<file path="src/rtl/otn_pkg.sv">
// Shared constants, state encoding and helpers for the OTN frame receiver.
package otn_pkg;

   localparam int unsigned OTN_FRAME_BYTES  = 4164;
   localparam int unsigned OTN_BAUD_DIV     = 20;
   localparam int unsigned OTN_SAMPLE_PHASE = 9;
   localparam int unsigned OTN_ACK_GAP      = 4;
   localparam logic [47:0] OTN_FAS          = 48'hF6F6F6282828;

   typedef enum logic [2:0] {
      ST_HUNT  = 3'd0,
      ST_RECV  = 3'd1,
      ST_CHECK = 3'd2,
      ST_GAP   = 3'd3,
      ST_ACK   = 3'd4
   } rx_state_e;

   // The line carries FAS byte 0 (bits 47:40) first, each byte LSB-first. A
   // right-shifting register fed at bit 47 therefore ends up with byte 0 in
   // bits 7:0; this reorders the bytes into that layout for comparison.
   function automatic logic [47:0] fas_line_order(input logic [47:0] fas);
      logic [47:0] r;
      r = '0;
      for (int i = 0; i < 6; i++) begin
         r[8*i +: 8] = fas[47-8*i -: 8];
      end
      return r;
   endfunction

endpackage

</file>
<file path="src/rtl/otn_bit_sampler.sv">
// Bit-timing recovery: input synchronizer, transition detect, phase counter
// and mid-bit sample strobe.
module otn_bit_sampler
   import otn_pkg::*;
#(
   parameter int unsigned BAUD_DIV     = OTN_BAUD_DIV,
   parameter int unsigned SAMPLE_PHASE = OTN_SAMPLE_PHASE
) (
   input  logic i_clk,
   input  logic i_rst_n,
   input  logic i_tick,
   input  logic i_rx,
   output logic o_sample,
   output logic o_bit
);

   localparam int unsigned PW = (BAUD_DIV > 1) ? $clog2(BAUD_DIV) : 1;

   logic [1:0]    sync_q, sync_d;
   logic          prev_q, prev_d;
   logic [PW-1:0] phase_q, phase_d;
   logic          edge_w;

   // Next-state: shift synchronizer, re-align phase on every line transition.
   always_comb begin
      sync_d  = {sync_q[0], i_rx};
      prev_d  = sync_q[1];
      edge_w  = sync_q[1] ^ prev_q;
      phase_d = phase_q;
      if (edge_w) begin
         phase_d = '0;
      end else if (i_tick) begin
         phase_d = (phase_q == PW'(BAUD_DIV - 1)) ? '0 : phase_q + 1'b1;
      end
   end

   // Register synchronizer, edge history and phase.
   always_ff @(posedge i_clk or negedge i_rst_n) begin
      if (!i_rst_n) begin
         sync_q  <= 2'b11;
         prev_q  <= 1'b1;
         phase_q <= '0;
      end else begin
         sync_q  <= sync_d;
         prev_q  <= prev_d;
         phase_q <= phase_d;
      end
   end

   assign o_sample = i_tick && (phase_q == PW'(SAMPLE_PHASE));
   assign o_bit    = sync_q[1];

endmodule

</file>
<file path="src/rtl/otn_frame_rx.sv">
// OTN frame receiver: FAS hunt, payload delivery with XOR checksum, verdict
// pulse and optional serial ACK return.
module otn_frame_rx
   import otn_pkg::*;
#(
   parameter int unsigned FRAME_BYTES  = OTN_FRAME_BYTES,
   parameter int unsigned BAUD_DIV     = OTN_BAUD_DIV,
   parameter int unsigned SAMPLE_PHASE = OTN_SAMPLE_PHASE,
   parameter int unsigned ACK_GAP      = OTN_ACK_GAP,
   parameter logic [47:0] FAS          = OTN_FAS
) (
   input  logic       i_clk,
   input  logic       i_rst_n,
   input  logic       i_sclk_en_16_x_baud,
   input  logic       i_otn_rx_data,
   input  logic       i_arq_en,
   output logic [7:0] o_data,
   output logic       o_data_valid,
   output logic       o_data_sof,
   output logic       o_frame_good,
   output logic       o_frame_bad,
   output logic       o_otn_tx_ack,
   output logic [2:0] o_rx_state
);

   localparam int unsigned BW = $clog2(FRAME_BYTES);
   localparam int unsigned DW = (BAUD_DIV > 1) ? $clog2(BAUD_DIV) : 1;
   localparam int unsigned GW = $clog2(ACK_GAP + 3);
   localparam logic [47:0] FAS_LINE = fas_line_order(FAS);

   rx_state_e     state_q, state_d;
   logic [47:0]   fas_q, fas_d;
   logic [7:0]    byte_q, byte_d;
   logic [2:0]    bit_q, bit_d;
   logic [BW-1:0] cnt_q, cnt_d;
   logic [7:0]    csum_q, csum_d;
   logic [7:0]    data_q, data_d;
   logic          valid_q, valid_d, sof_q, sof_d;
   logic          good_q, good_d, bad_q, bad_d;
   logic          verdict_q, verdict_d, ack_q, ack_d;
   logic [DW-1:0] div_q, div_d;
   logic [GW-1:0] per_q, per_d;

   logic          sample_w, sbit_w, div_wrap_w;
   logic [47:0]   fas_shift_w;
   logic [7:0]    byte_shift_w;

   otn_bit_sampler #(
      .BAUD_DIV     (BAUD_DIV),
      .SAMPLE_PHASE (SAMPLE_PHASE)
   ) u_sampler (
      .i_clk    (i_clk),
      .i_rst_n  (i_rst_n),
      .i_tick   (i_sclk_en_16_x_baud),
      .i_rx     (i_otn_rx_data),
      .o_sample (sample_w),
      .o_bit    (sbit_w)
   );

   // Receiver FSM next-state and registered-output computation.
   always_comb begin
      state_d      = state_q;
      fas_d        = fas_q;
      byte_d       = byte_q;
      bit_d        = bit_q;
      cnt_d        = cnt_q;
      csum_d       = csum_q;
      data_d       = data_q;
      valid_d      = 1'b0;
      sof_d        = 1'b0;
      good_d       = 1'b0;
      bad_d        = 1'b0;
      verdict_d    = verdict_q;
      ack_d        = ack_q;
      div_d        = div_q;
      per_d        = per_q;
      fas_shift_w  = {sbit_w, fas_q[47:1]};
      byte_shift_w = {sbit_w, byte_q[7:1]};
      div_wrap_w   = (div_q == DW'(BAUD_DIV - 1));

      case (state_q)
         ST_HUNT: begin
            if (sample_w) begin
               fas_d = fas_shift_w;
               if (fas_shift_w == FAS_LINE) begin
                  state_d = ST_RECV;
                  cnt_d   = BW'(6);
                  bit_d   = 3'd0;
                  byte_d  = 8'h00;
                  csum_d  = 8'h00;
               end
            end
         end
         ST_RECV: begin
            if (sample_w) begin
               byte_d = byte_shift_w;
               bit_d  = bit_q + 3'd1;
               if (bit_q == 3'd7) begin
                  if (cnt_q == BW'(FRAME_BYTES - 1)) begin
                     state_d = ST_CHECK;
                  end else begin
                     data_d  = byte_shift_w;
                     valid_d = 1'b1;
                     sof_d   = (cnt_q == BW'(6));
                     csum_d  = csum_q ^ byte_shift_w;
                     cnt_d   = cnt_q + 1'b1;
                  end
               end
            end
         end
         ST_CHECK: begin
            // byte_q holds the received checksum byte here.
            verdict_d = (byte_q == csum_q);
            good_d    = (byte_q == csum_q);
            bad_d     = (byte_q != csum_q);
            if (i_arq_en) begin
               state_d = ST_GAP;
               div_d   = '0;
               per_d   = '0;
            end else begin
               state_d = ST_HUNT;
               fas_d   = '0;
            end
         end
         ST_GAP: begin
            if (i_sclk_en_16_x_baud) begin
               if (div_wrap_w) begin
                  div_d = '0;
                  if (per_q == GW'(ACK_GAP - 1)) begin
                     state_d = ST_ACK;
                     per_d   = '0;
                     ack_d   = 1'b0;
                  end else begin
                     per_d = per_q + 1'b1;
                  end
               end else begin
                  div_d = div_q + 1'b1;
               end
            end
         end
         ST_ACK: begin
            // per_q 0: start bit on line, 1: verdict bit, 2: stop bit.
            if (i_sclk_en_16_x_baud) begin
               if (div_wrap_w) begin
                  div_d = '0;
                  per_d = per_q + 1'b1;
                  if (per_q == GW'(0)) begin
                     ack_d = verdict_q;
                  end else if (per_q == GW'(1)) begin
                     ack_d = 1'b0;
                  end else begin
                     ack_d   = 1'b1;
                     per_d   = '0;
                     state_d = ST_HUNT;
                     fas_d   = '0;
                  end
               end else begin
                  div_d = div_q + 1'b1;
               end
            end
         end
         default: begin
            state_d = ST_HUNT;
         end
      endcase
   end

   // Register all FSM state and outputs; reset returns the line to idle high.
   always_ff @(posedge i_clk or negedge i_rst_n) begin
      if (!i_rst_n) begin
         state_q   <= ST_HUNT;
         fas_q     <= '0;
         byte_q    <= '0;
         bit_q     <= '0;
         cnt_q     <= '0;
         csum_q    <= '0;
         data_q    <= '0;
         valid_q   <= 1'b0;
         sof_q     <= 1'b0;
         good_q    <= 1'b0;
         bad_q     <= 1'b0;
         verdict_q <= 1'b0;
         ack_q     <= 1'b1;
         div_q     <= '0;
         per_q     <= '0;
      end else begin
         state_q   <= state_d;
         fas_q     <= fas_d;
         byte_q    <= byte_d;
         bit_q     <= bit_d;
         cnt_q     <= cnt_d;
         csum_q    <= csum_d;
         data_q    <= data_d;
         valid_q   <= valid_d;
         sof_q     <= sof_d;
         good_q    <= good_d;
         bad_q     <= bad_d;
         verdict_q <= verdict_d;
         ack_q     <= ack_d;
         div_q     <= div_d;
         per_q     <= per_d;
      end
   end

   assign o_data       = data_q;
   assign o_data_valid = valid_q;
   assign o_data_sof   = sof_q;
   assign o_frame_good = good_q;
   assign o_frame_bad  = bad_q;
   assign o_otn_tx_ack = ack_q;
   assign o_rx_state   = state_q;

endmodule

</file>
<file path="config.mk">
export PLATFORM = asap7
export DESIGN_NAME = otn_frame_rx
export DESIGN_NICKNAME = d
export VERILOG_FILES = /design/src/rtl/otn_pkg.sv /design/src/rtl/otn_bit_sampler.sv /design/src/rtl/otn_frame_rx.sv
export SDC_FILE = /design/constraint.sdc
export NUM_CORES = 1
export LEC_CHECK = 0
export BUFFER_PORTS_ARGS = -buffer_cell BUFx4_ASAP7_75t_R
export CAP_MARGIN = 20
export CELL_PAD_IN_SITES_DETAIL_PLACEMENT = 2
export CELL_PAD_IN_SITES_GLOBAL_PLACEMENT = 2
export CORE_ASPECT_RATIO = 1.75
export CORE_MARGIN = 0.75
export CORE_UTILIZATION = 25
export CORNER = TC
export CTS_CLUSTER_SIZE = 24
export DETAILED_ROUTE_END_ITERATION = 7
export PLACE_DENSITY = 0.56
export SYNTH_ARGS = -nofsm -noshare
export SYNTH_HDL_FRONTEND = slang
export SYNTH_HIERARCHICAL = 1
export SYNTH_MINIMUM_KEEP_SIZE = 0
export SYNTH_SLANG_ARGS = --single-unit
</file>
<file path="constraint.sdc">
# times in ps, capacitances in fF
create_clock -name i_clk -period 346 [get_ports i_clk]
set_clock_uncertainty 5 [all_clocks]
set_input_delay 51.9 -clock i_clk [delete_from_list [all_inputs] [get_ports i_clk]]
set_output_delay 51.9 -clock i_clk [all_outputs]
set_load 10 [all_outputs]
</file>
==> results of run 1 <==
-- synth_stat cells, types with 6 or more instances --
library cell	number	area share [%]
OAI22x1	8	1.4
AND5x1	6	0.84
DFFASRHQNx1	112	51
AND2x2	12	1.3
OR2x2	6	0.63
NOR2x1	23	2.4
AND3x1	18	1.9
INVx1	60	3.1
OA21x2	24	2.9
AO21x1	20	2.1
BUFx2	22	1.9
AND4x1	21	2.6
NAND2x1	21	2.2
OAI21x1	61	8.5
AOI21x1	10	1.4
OR4x1	12	1.5
OR3x1	57	6.0
XNOR2x2	11	2.1
-- per-layer routing --
| layer | part of all wire, % | up-vias | wire length, um | track usage, % |
|---|---|---|---|---|
| M7 | 0 | - | 0 | 0 |
| M6 | 0 | 0 | 0 | 0 |
| M5 | 1.8 | 0 | 34 | 1.83 |
| M4 | 3.3 | 22 | 63 | 1.47 |
| M3 | 58 | 135 | 1110 | 14.4 |
| M2 | 37 | 3454 | 711 | 12.4 |
| M1 | - | 2144 | - | - |
-- power groups by stage --
stage                     combinational (uW)  clock, uW  sequential [uW]
final                                   33.4        266              298
after global routing                    36.0        286              298
after CTS                               32.5        275              298
after detailed placement                32.1          0              307
after global placement                  31.9          0              307
after floorplan                         16.1          0              308
-- state kept, by name, indices dropped and copies added (netlist names), 5 cells and up --
register,flops
div_q,5
o_data,8
byte_q,8
cnt_q,13
csum_q,8
fas_q,47
u_sampler/phase_q,5
-- stage by stage --
step	power (uW)	util [%]	worst slack [ps]	instance area (um^2)
after floorplan	324	-	-23.9	89.4
after global placement	339	30.1	4.41	99.6
after detailed placement	339	30.1	1.76	99.6
after CTS	605	30.9	1.39	102
after global routing	620	31.0	-7.18	103
final	597	31.0	3.51	103
-- timing repair --
item | CTS | global route
endpoints found under the setup margin | 2 | 66
hold buffers | 1 | 0
endpoints found under the hold margin | 1 | 0
gates resized for setup | 1 | 1
setup buffers | 0 | 5
pin swaps | 0 | 7
-- cell type report --
| class | count | area share (%) |
|---|---|---|
| repair buffers | 89 | 8.42 |
| multi-input cells | 339 | 35.0 |
| tie cells | 112 | 4.77 |
| flip-flops and latches | 112 | 41.4 |
| clock buffers | 13 | 2.20 |
| inverters | 65 | 2.91 |
| well taps | 178 | 5.06 |
| clock inverters | 3 | 0.241 |
-- cell families after synthesis --
logic type	after synthesis
buffers and inverters	94
AOI/OAI and AO/OA	140
and+or+nand+nor	187
xor gates and xnor gates	12
other	2
DFF	112
-- worst max-delay path: cells and delay by family, from the launching register on --
kind	cells	cell delay (ps)
and+or+nand+nor	6	182
buffers and inverters	3	61
AOI/OAI and AO/OA	1	9
DFF	1	62
-- path summary, 6_finish.rpt --
path                                       end  slack, ps
min in group i_clk         u_sampler/sync_q[0]         12
max in group asynchronous            fas_q[38]        214
setup / recovery                      cnt_q[9]          4
hold / removal                        per_q[1]          4
hold reg to reg            u_sampler/sync_q[1]         44
setup reg to reg                      cnt_q[9]          4
==> impl_metrics.ini, run 1 <==
[run_status]
outcome = finished, final reports clean

[power]
clockPowerShare_pct = 44.5
sw_frac_of_total_pct = 26.8
combPwrFrac_pct = 5.6
p_switching_uw = 160
vdd_drop_max_v = 0.00197
p_leak_uw = 0.0934
p_seq_share_pct = 49.9
power_density_nw_per_um2 = 5820
p_int_uw = 437

[finish]
multiInputGateArea_um2 = 36.0
seq_area_um2 = 42.5
layout.nets = 733
layout.cells.non_filler = 911
syn_to_final_growth_pct = 22.8
nFillCells = 1794
layout_common_cells = 112 x DFFASRHQNx1, 112 x TIEHIx1, 61 x OAI21x1
antennaDiodeCount = 0
layout-drive-gt1-share_pct = 24.8

[grt]
grt_pass1_wl_mm = 3.09
grt.overflow.total = 0
grt_pass1_vias = 5858
grt_use_total_pct = 6.27
grt_max_degree = 61

[sta]
period_minus_slack_ps = 342
fmax_ghz = 2.92
setup-violations-final = 0
worst_pin_slew_ps = 229
hold_viol_final = 0
rsz0062_at_grt = true
holdWs_ps = 4.46
slew_violations = 0
tns_ps = 0
timing.final.crit_share_pct = 99.0
slew-limit-headroom_pct = 28.3

[detailed_routing]
routed_wirelength_mm = 1.92
drcViolationCount = 0
wire_per_inst_um = 2.11
dr_total_vias = 5755
viasPerCell = 6.32
dr.pass1.iters = 3
drt_iter0_drc = 113
ant_nets = 0

[synth]
syn_area_um2 = 83.6
ys_seq_elements = 112
avgSynthCellArea_um2 = 0.153
yosysSeqAreaShare_pct = 50.8
ys.flop_type = DFFASRHQNx1
synth_cell_type_count = 37
synth_comb_area_leader = simple AND/OR/NAND/NOR gates
synthArstFlopShare_pct = 100
synth_compound_area_share_pct = 19.6
synth-simple-area-share_pct = 21.0
syn_inst = 547
synthXorXnorAreaFrac_pct = 2.30
yosys.area_share.adder_pct = 0
yosysWarnings = 33

[place]
globalplace.congestion = 0.529
hpwl_mm = 1.38
io_buffer_count = 20
placedCellCount = 889

[floorplanning]
die_h_um = 25.7
fp.dieArea_um2 = 394
start_util_pct = 25.3
core-area_um2 = 331
die_w_um = 15.3
pin_count = 21
rows = 89

[clocking]
clock_path_buffers = 2
clock_tree.htree_level_count = 3
root_buffer = BUFx8
clk_latency_ps = 59
path_clk_slew_ps = 20
cts_made_buffers = 9
clock_sinks = 112
cts_tree = built

[setup_path]
crit_required_ps = 382
cp-end-kind = register
cp_data_arrival_time_ps = 378
slowest_stage = DFFASRHQNx1
cp_common_cell = INVx1
crit_type = reg2reg
crit_start = u_sampler/phase_q[3]
worst-path-max-fanout = 12
reg2reg_from = u_sampler/phase_q[3]
cpPeakStageDelay_ps = 62
reg2reg_depth = 10
start_kind = register
crit_chain = INVx1 -> AND4x1 -> AND3x1 -> INVx1 -> OR3x2 -> NOR2x2 -> NAND2x2 -> BUFx3 -> OR4x1 -> OAI21x1

[min_path]
hold_path_class = in2async

[job]
cap_viol_max_count = 0
Note: power is estimated with default switching activity, not from simulation.
==> inputs of run 2 (changes only) <==
==> constraint.sdc (replaced) <==
# times in ps, capacitances in fF
create_clock -name i_clk -period 346 [get_ports i_clk]
set_clock_uncertainty 5 [all_clocks]
set_input_delay 17.3 -clock i_clk [delete_from_list [all_inputs] [get_ports i_clk]]
set_output_delay 17.3 -clock i_clk [all_outputs]
set_load 10 [all_outputs]
==> run 2 against run 1 <==
Highest routed layer unchanged; register-to-register slack is essentially flat; fmax shrank 0.12%; power shrank 2.4%.
==> impl_metrics.ini, run 2 (synthesized netlist as in run 1, its figures left out) <==
[run_status]
outcome = finished, final reports clean

[setup_path]
crit_chain = INVx2 -> AND4x1 -> AND3x1 -> INVx1 -> OR3x2 -> NOR2x2 -> NAND2x2 -> BUFx6f -> OR4x1 -> NAND2x1 -> AO21x2
crit_start = u_sampler/phase_q[0]
reg2reg_depth = 11
start_kind = register
rr_endpoint = cnt_q[12]
crit_required_ps = 382
worst-path-max-fanout = 4
crit_type = reg2reg
cpPeakStageDelay_ps = 67
cp_top_family = simple AND/OR/NAND/NOR gates
rrSetupSlack_ps = 3
slowest_stage = DFFASRHQNx1
cp_data_arrival_time_ps = 379
crit_buf_inv = 3
reg2reg_from = u_sampler/phase_q[0]
cp-end-kind = register
cp-endpoint = cnt_q[12]
cp.depth = 11

[sta]
setup-violations-final = 0
slew-limit-headroom_pct = 63.4
worst_pin_slew_ps = 117
fmax_ghz = 2.92
timing.final.crit_share_pct = 99.1
holdWs_ps = 9.48
hold_viol_final = 0
fin_ws_ps = 3.09
period_minus_slack_ps = 343
slew_violations = 0
rsz0062_at_grt = true

[detailed_routing]
routed_wirelength_mm = 1.94
dr_total_vias = 5653
viasPerCell = 6.15
drt_iter0_drc = 94
routed-wl-m4_um = 53
drcViolationCount = 0
wl_m2_um = 702
wl_m3_mm = 1.14
ant_nets = 0
wire_per_inst_um = 2.11
dr.pass1.iters = 2

[clocking]
clk_latency_ps = 60
cts_made_buffers = 9
clock_path_buffers = 2
clock_tree.htree_level_count = 3
cts_tree = built
clock_sinks = 112
root_buffer = BUFx8
path_clk_slew_ps = 21

[min_path]
hp-start = i_arq_en
hold_path_class = in2reg

[place]
io_buffer_count = 20
hpwl_mm = 1.39
post-place-ws_ps = 2.20
globalplace.congestion = 0.528

[grt]
grt_pass1_vias = 5892
grt.m2_usage_pct = 12.1
grt.overflow.total = 0
groute.layer.m4.usage_pct = 1.26
use_m3_pct = 14.9
grt-busiest-layer = M3
grt_max_degree = 35
grt_pass1_wl_mm = 3.11
grt_use_total_pct = 6.30

[floorplanning]
rows = 89
die_w_um = 15.3
die_h_um = 25.7
pin_count = 21
fp.dieArea_um2 = 394
core-area_um2 = 331
start_util_pct = 25.3

[power]
vdd_drop_max_v = 0.00213
power_density_nw_per_um2 = 5640
p_total_uw = 583
p_leak_uw = 0.0942

[finish]
top_regs = fas_q x47, cnt_q x13
layout_common_cells = 112 x DFFASRHQNx1, 112 x TIEHIx1, 61 x OAI21x1
antennaDiodeCount = 0
layout.nets = 741
largest_register_ffs = 47
layout-drive-gt1-share_pct = 25.6
top_register = fas_q
syn_to_final_growth_pct = 23.6
nFillCells = 1784

[job]
cap_viol_max_count = 0
run 2: worst min-delay path by stage:
stage                                     end  slack (ps)  depth (start not counted)
after floorplan                  o_otn_tx_ack         -14                          0
after global placement    u_sampler/sync_q[0]          25                          1
after detailed placement  u_sampler/sync_q[0]          25                          1
after CTS                 u_sampler/sync_q[0]           5                          4
after global routing      u_sampler/sync_q[0]           6                          4
final                           o_rx_state[1]           9                          3
run 2: routing by layer:
metal | part of all wire (%) | up-vias
M2 | 36 | 3364
M4 | 2.7 | 21
M7 | 0 | -
M1 | - | 2160
M6 | 0 | 0
M5 | 2.0 | 0
M3 | 59 | 108
run 2: final cells by class:
type | instances | area (um^2) | area share [%]
multi-input cells | 339 | 36.0 | 34.8
well taps | 178 | 5.19 | 5.02
tie cells | 112 | 4.90 | 4.74
repair buffers | 97 | 9.32 | 9.02
clock buffers | 10 | 1.65 | 1.59
flip-flops and latches | 112 | 42.5 | 41.1
inverters | 65 | 2.99 | 2.89
clock inverters | 6 | 0.860 | 0.832
run 2: what timing repair did:
action / in CTS / in global routing
endpoints found under the setup margin: 1 / 54
endpoints found under the hold margin: 49 / 0
resized for setup: 1 / 1
hold buffers: 7 / 0
setup buffers: 0 / 8
pin swaps: 0 / 8
run 2: where the power goes:
part,internal (uW),switching [uW]
clock,104,148
combinational,9.20,24.8
sequential,296,1.74
run 2: metrics by stage:
step	area (um^2)	setup TNS, ps	cells	util, %
2_1_floorplan	89.4	-874	657	-
3_3_place_gp	99.5	0	888	30.1
3_5_place_dp	99.5	0	888	30.1
4_1_cts	103	0	911	31.0
5_1_grt	103	-193	919	31.2
6_report	103	0	919	31.2
run 2: worst min-delay path, stage by stage:
cell    delay (ps)
BUFx4           25
AO21x1          22
OA22x2          24
==> inputs of run 3 (changes only) <==
Settings changed: CELL_PAD_IN_SITES_DETAIL_PLACEMENT 2 to 0, CELL_PAD_IN_SITES_GLOBAL_PLACEMENT 2 to 1, PLACE_DENSITY 0.56 to 0.5.
==> run 3 against run 2 <==
Power is 0.23% higher; combinational power shrank 2%; critical path depth stayed put; clock-buffer cell count grew 2; critical path type unchanged; non-clock buffer count down 8.
==> impl_metrics.ini, run 3 (synthesized netlist as in run 1, its figures left out) <==
[sta]
worst_pin_slew_ps = 176
setup-violations-final = 0
holdWs_ps = 2.49
rsz0062_at_grt = true
slew_violations = 0
slew-limit-headroom_pct = 44.9
hold_viol_final = 0
fmax_ghz = 2.89
period_minus_slack_ps = 346
timing.final.crit_share_pct = 99.9

[setup_path]
crit_type = reg2reg
cp_data_arrival_time_ps = 379
cp_common_cell = OAI21x1
reg2reg_depth = 11
start_kind = register
worst-path-max-fanout = 27
crit_chain = INVx1 -> AND4x1 -> AND3x1 -> INVx1 -> AND2x2 -> OAI21x1 -> AND2x2 -> OAI21x1 -> BUFx6f -> OR3x1 -> OAI21x1
cp-end-kind = register
crit_required_ps = 379
cpPeakStageDelay_ps = 64
slowest_stage = DFFASRHQNx1

[clocking]
path_clk_slew_ps = 20
clk_latency_ps = 59
clock_path_buffers = 2
clock_tree.htree_level_count = 3
clock_sinks = 112
cts_tree = built
cts_made_buffers = 9
root_buffer = BUFx8

[floorplanning]
start_util_pct = 25.3
die_h_um = 25.7
pin_count = 21
rows = 89
fp.dieArea_um2 = 394
die_w_um = 15.3
core-area_um2 = 331

[detailed_routing]
drcViolationCount = 0
viasPerCell = 6.31
ant_nets = 0
dr.pass1.iters = 2
routed_wirelength_mm = 1.79
dr_total_vias = 5733
wire_per_inst_um = 1.97
drt_iter0_drc = 96

[place]
globalplace.congestion = 0.554
postPlaceCellArea_um2 = 98.3
hpwl_mm = 1.25
io_buffer_count = 20

[finish]
top_register = fas_q
layout-drive-gt1-share_pct = 24.6
largest_register_ffs = 47
fin_util_pct = 31.0
nFillCells = 1545
layout_common_cells = 112 x DFFASRHQNx1, 112 x TIEHIx1, 61 x OAI21x1
antennaDiodeCount = 0
syn_to_final_growth_pct = 22.7
final_area_um2 = 103
top_regs = fas_q x47, cnt_q x13
layout.nets = 733

[min_path]
hold_path_class = in2async

[grt]
grt_pass1_wl_mm = 2.79
grt_use_total_pct = 5.68
grt_max_degree = 53
grt_pass1_vias = 5334
grt.overflow.total = 0

[run_status]
outcome = finished, final reports clean

[power]
p_int_uw = 430
combPwrFrac_pct = 5.7
vdd_drop_max_v = 0.00242
p_seq_share_pct = 51.0
p_leak_uw = 0.0926
sw_frac_of_total_pct = 26.4
power_density_nw_per_um2 = 5700
p_switching_uw = 154
clockPowerShare_pct = 43.3

[job]
cap_viol_max_count = 0
[run 3: changes by cell type in the layout (fill, tap and decap cells not counted), sizes merged]
cell     change
BUF          -6
CKINVDC      -1
INV          -3
[run 3: repair_timing]
item | in CTS | in global routing
setup buffers | 3 | 7
hold buffers | 8 | 0
gates cloned | 0 | 1
endpoints found under the setup margin | 2 | 67
endpoints found under the hold margin | 43 | 0
pin swaps | 0 | 17
gates resized for setup | 0 | 13
[run 3: area by class of cell]
cell class	instances	area (um^2)	area share, %
multi-input cells	339	36.1	35.2
repair buffers	89	8.63	8.41
clock inverters	2	0.146	0.142
inverters	65	3.00	2.93
flip-flops and latches	112	42.5	41.4
well taps	178	5.19	5.06
tie cells	112	4.90	4.78
clock buffers	12	2.16	2.10
[run 3: path summary, 6_finish.rpt]
kind | start | endpoint | slack (ps)
hold reg to reg | u_sampler/sync_q[0] | u_sampler/sync_q[1] | 45
setup reg to reg | u_sampler/phase_q[3] | fas_q[23] | 0.3
min in group i_clk | i_otn_rx_data | u_sampler/sync_q[0] | 13
setup / recovery | u_sampler/phase_q[3] | fas_q[23] | 0.3
max in group asynchronous | i_rst_n | fas_q[27] | 228
hold / removal | i_rst_n | o_otn_tx_ack | 2
[run 3: metal layers]
layer | wire length (um) | global-route usage [%]
M3 | 999 | 12.6
M6 | 0 | 0
M4 | 85 | 1.33
M7 | 0 | 0
M5 | 35 | 1.83
M2 | 668 | 11.7
[run 3: power groups by stage]
stage | clock [uW] | combinational (uW) | sequential, uW
5_1_grt | 271 | 35.7 | 298
4_1_cts | 260 | 33.1 | 298
2_1_floorplan | 0 | 16.1 | 308
3_3_place_gp | 0 | 31.1 | 307
6_report | 253 | 33.3 | 298
3_5_place_dp | 0 | 31.4 | 307
[run 3: critical path: cells and delay by family (launching register included)]
kind            cells  cell delay (ps)
simple gates        5              149
flops               1               64
compound gates      3               41
buf+inv             3               58
[run 3: through the flow]
stage	setup TNS [ps]	power, uW	instances	setup slack, ps
final	0	585	909	0.268
after global routing	-425	605	909	-12.1
after CTS	0	592	901	1.39
after detailed placement	0	338	876	4.08
after global placement	0	338	876	1.06
after floorplan	-874	324	657	-23.9
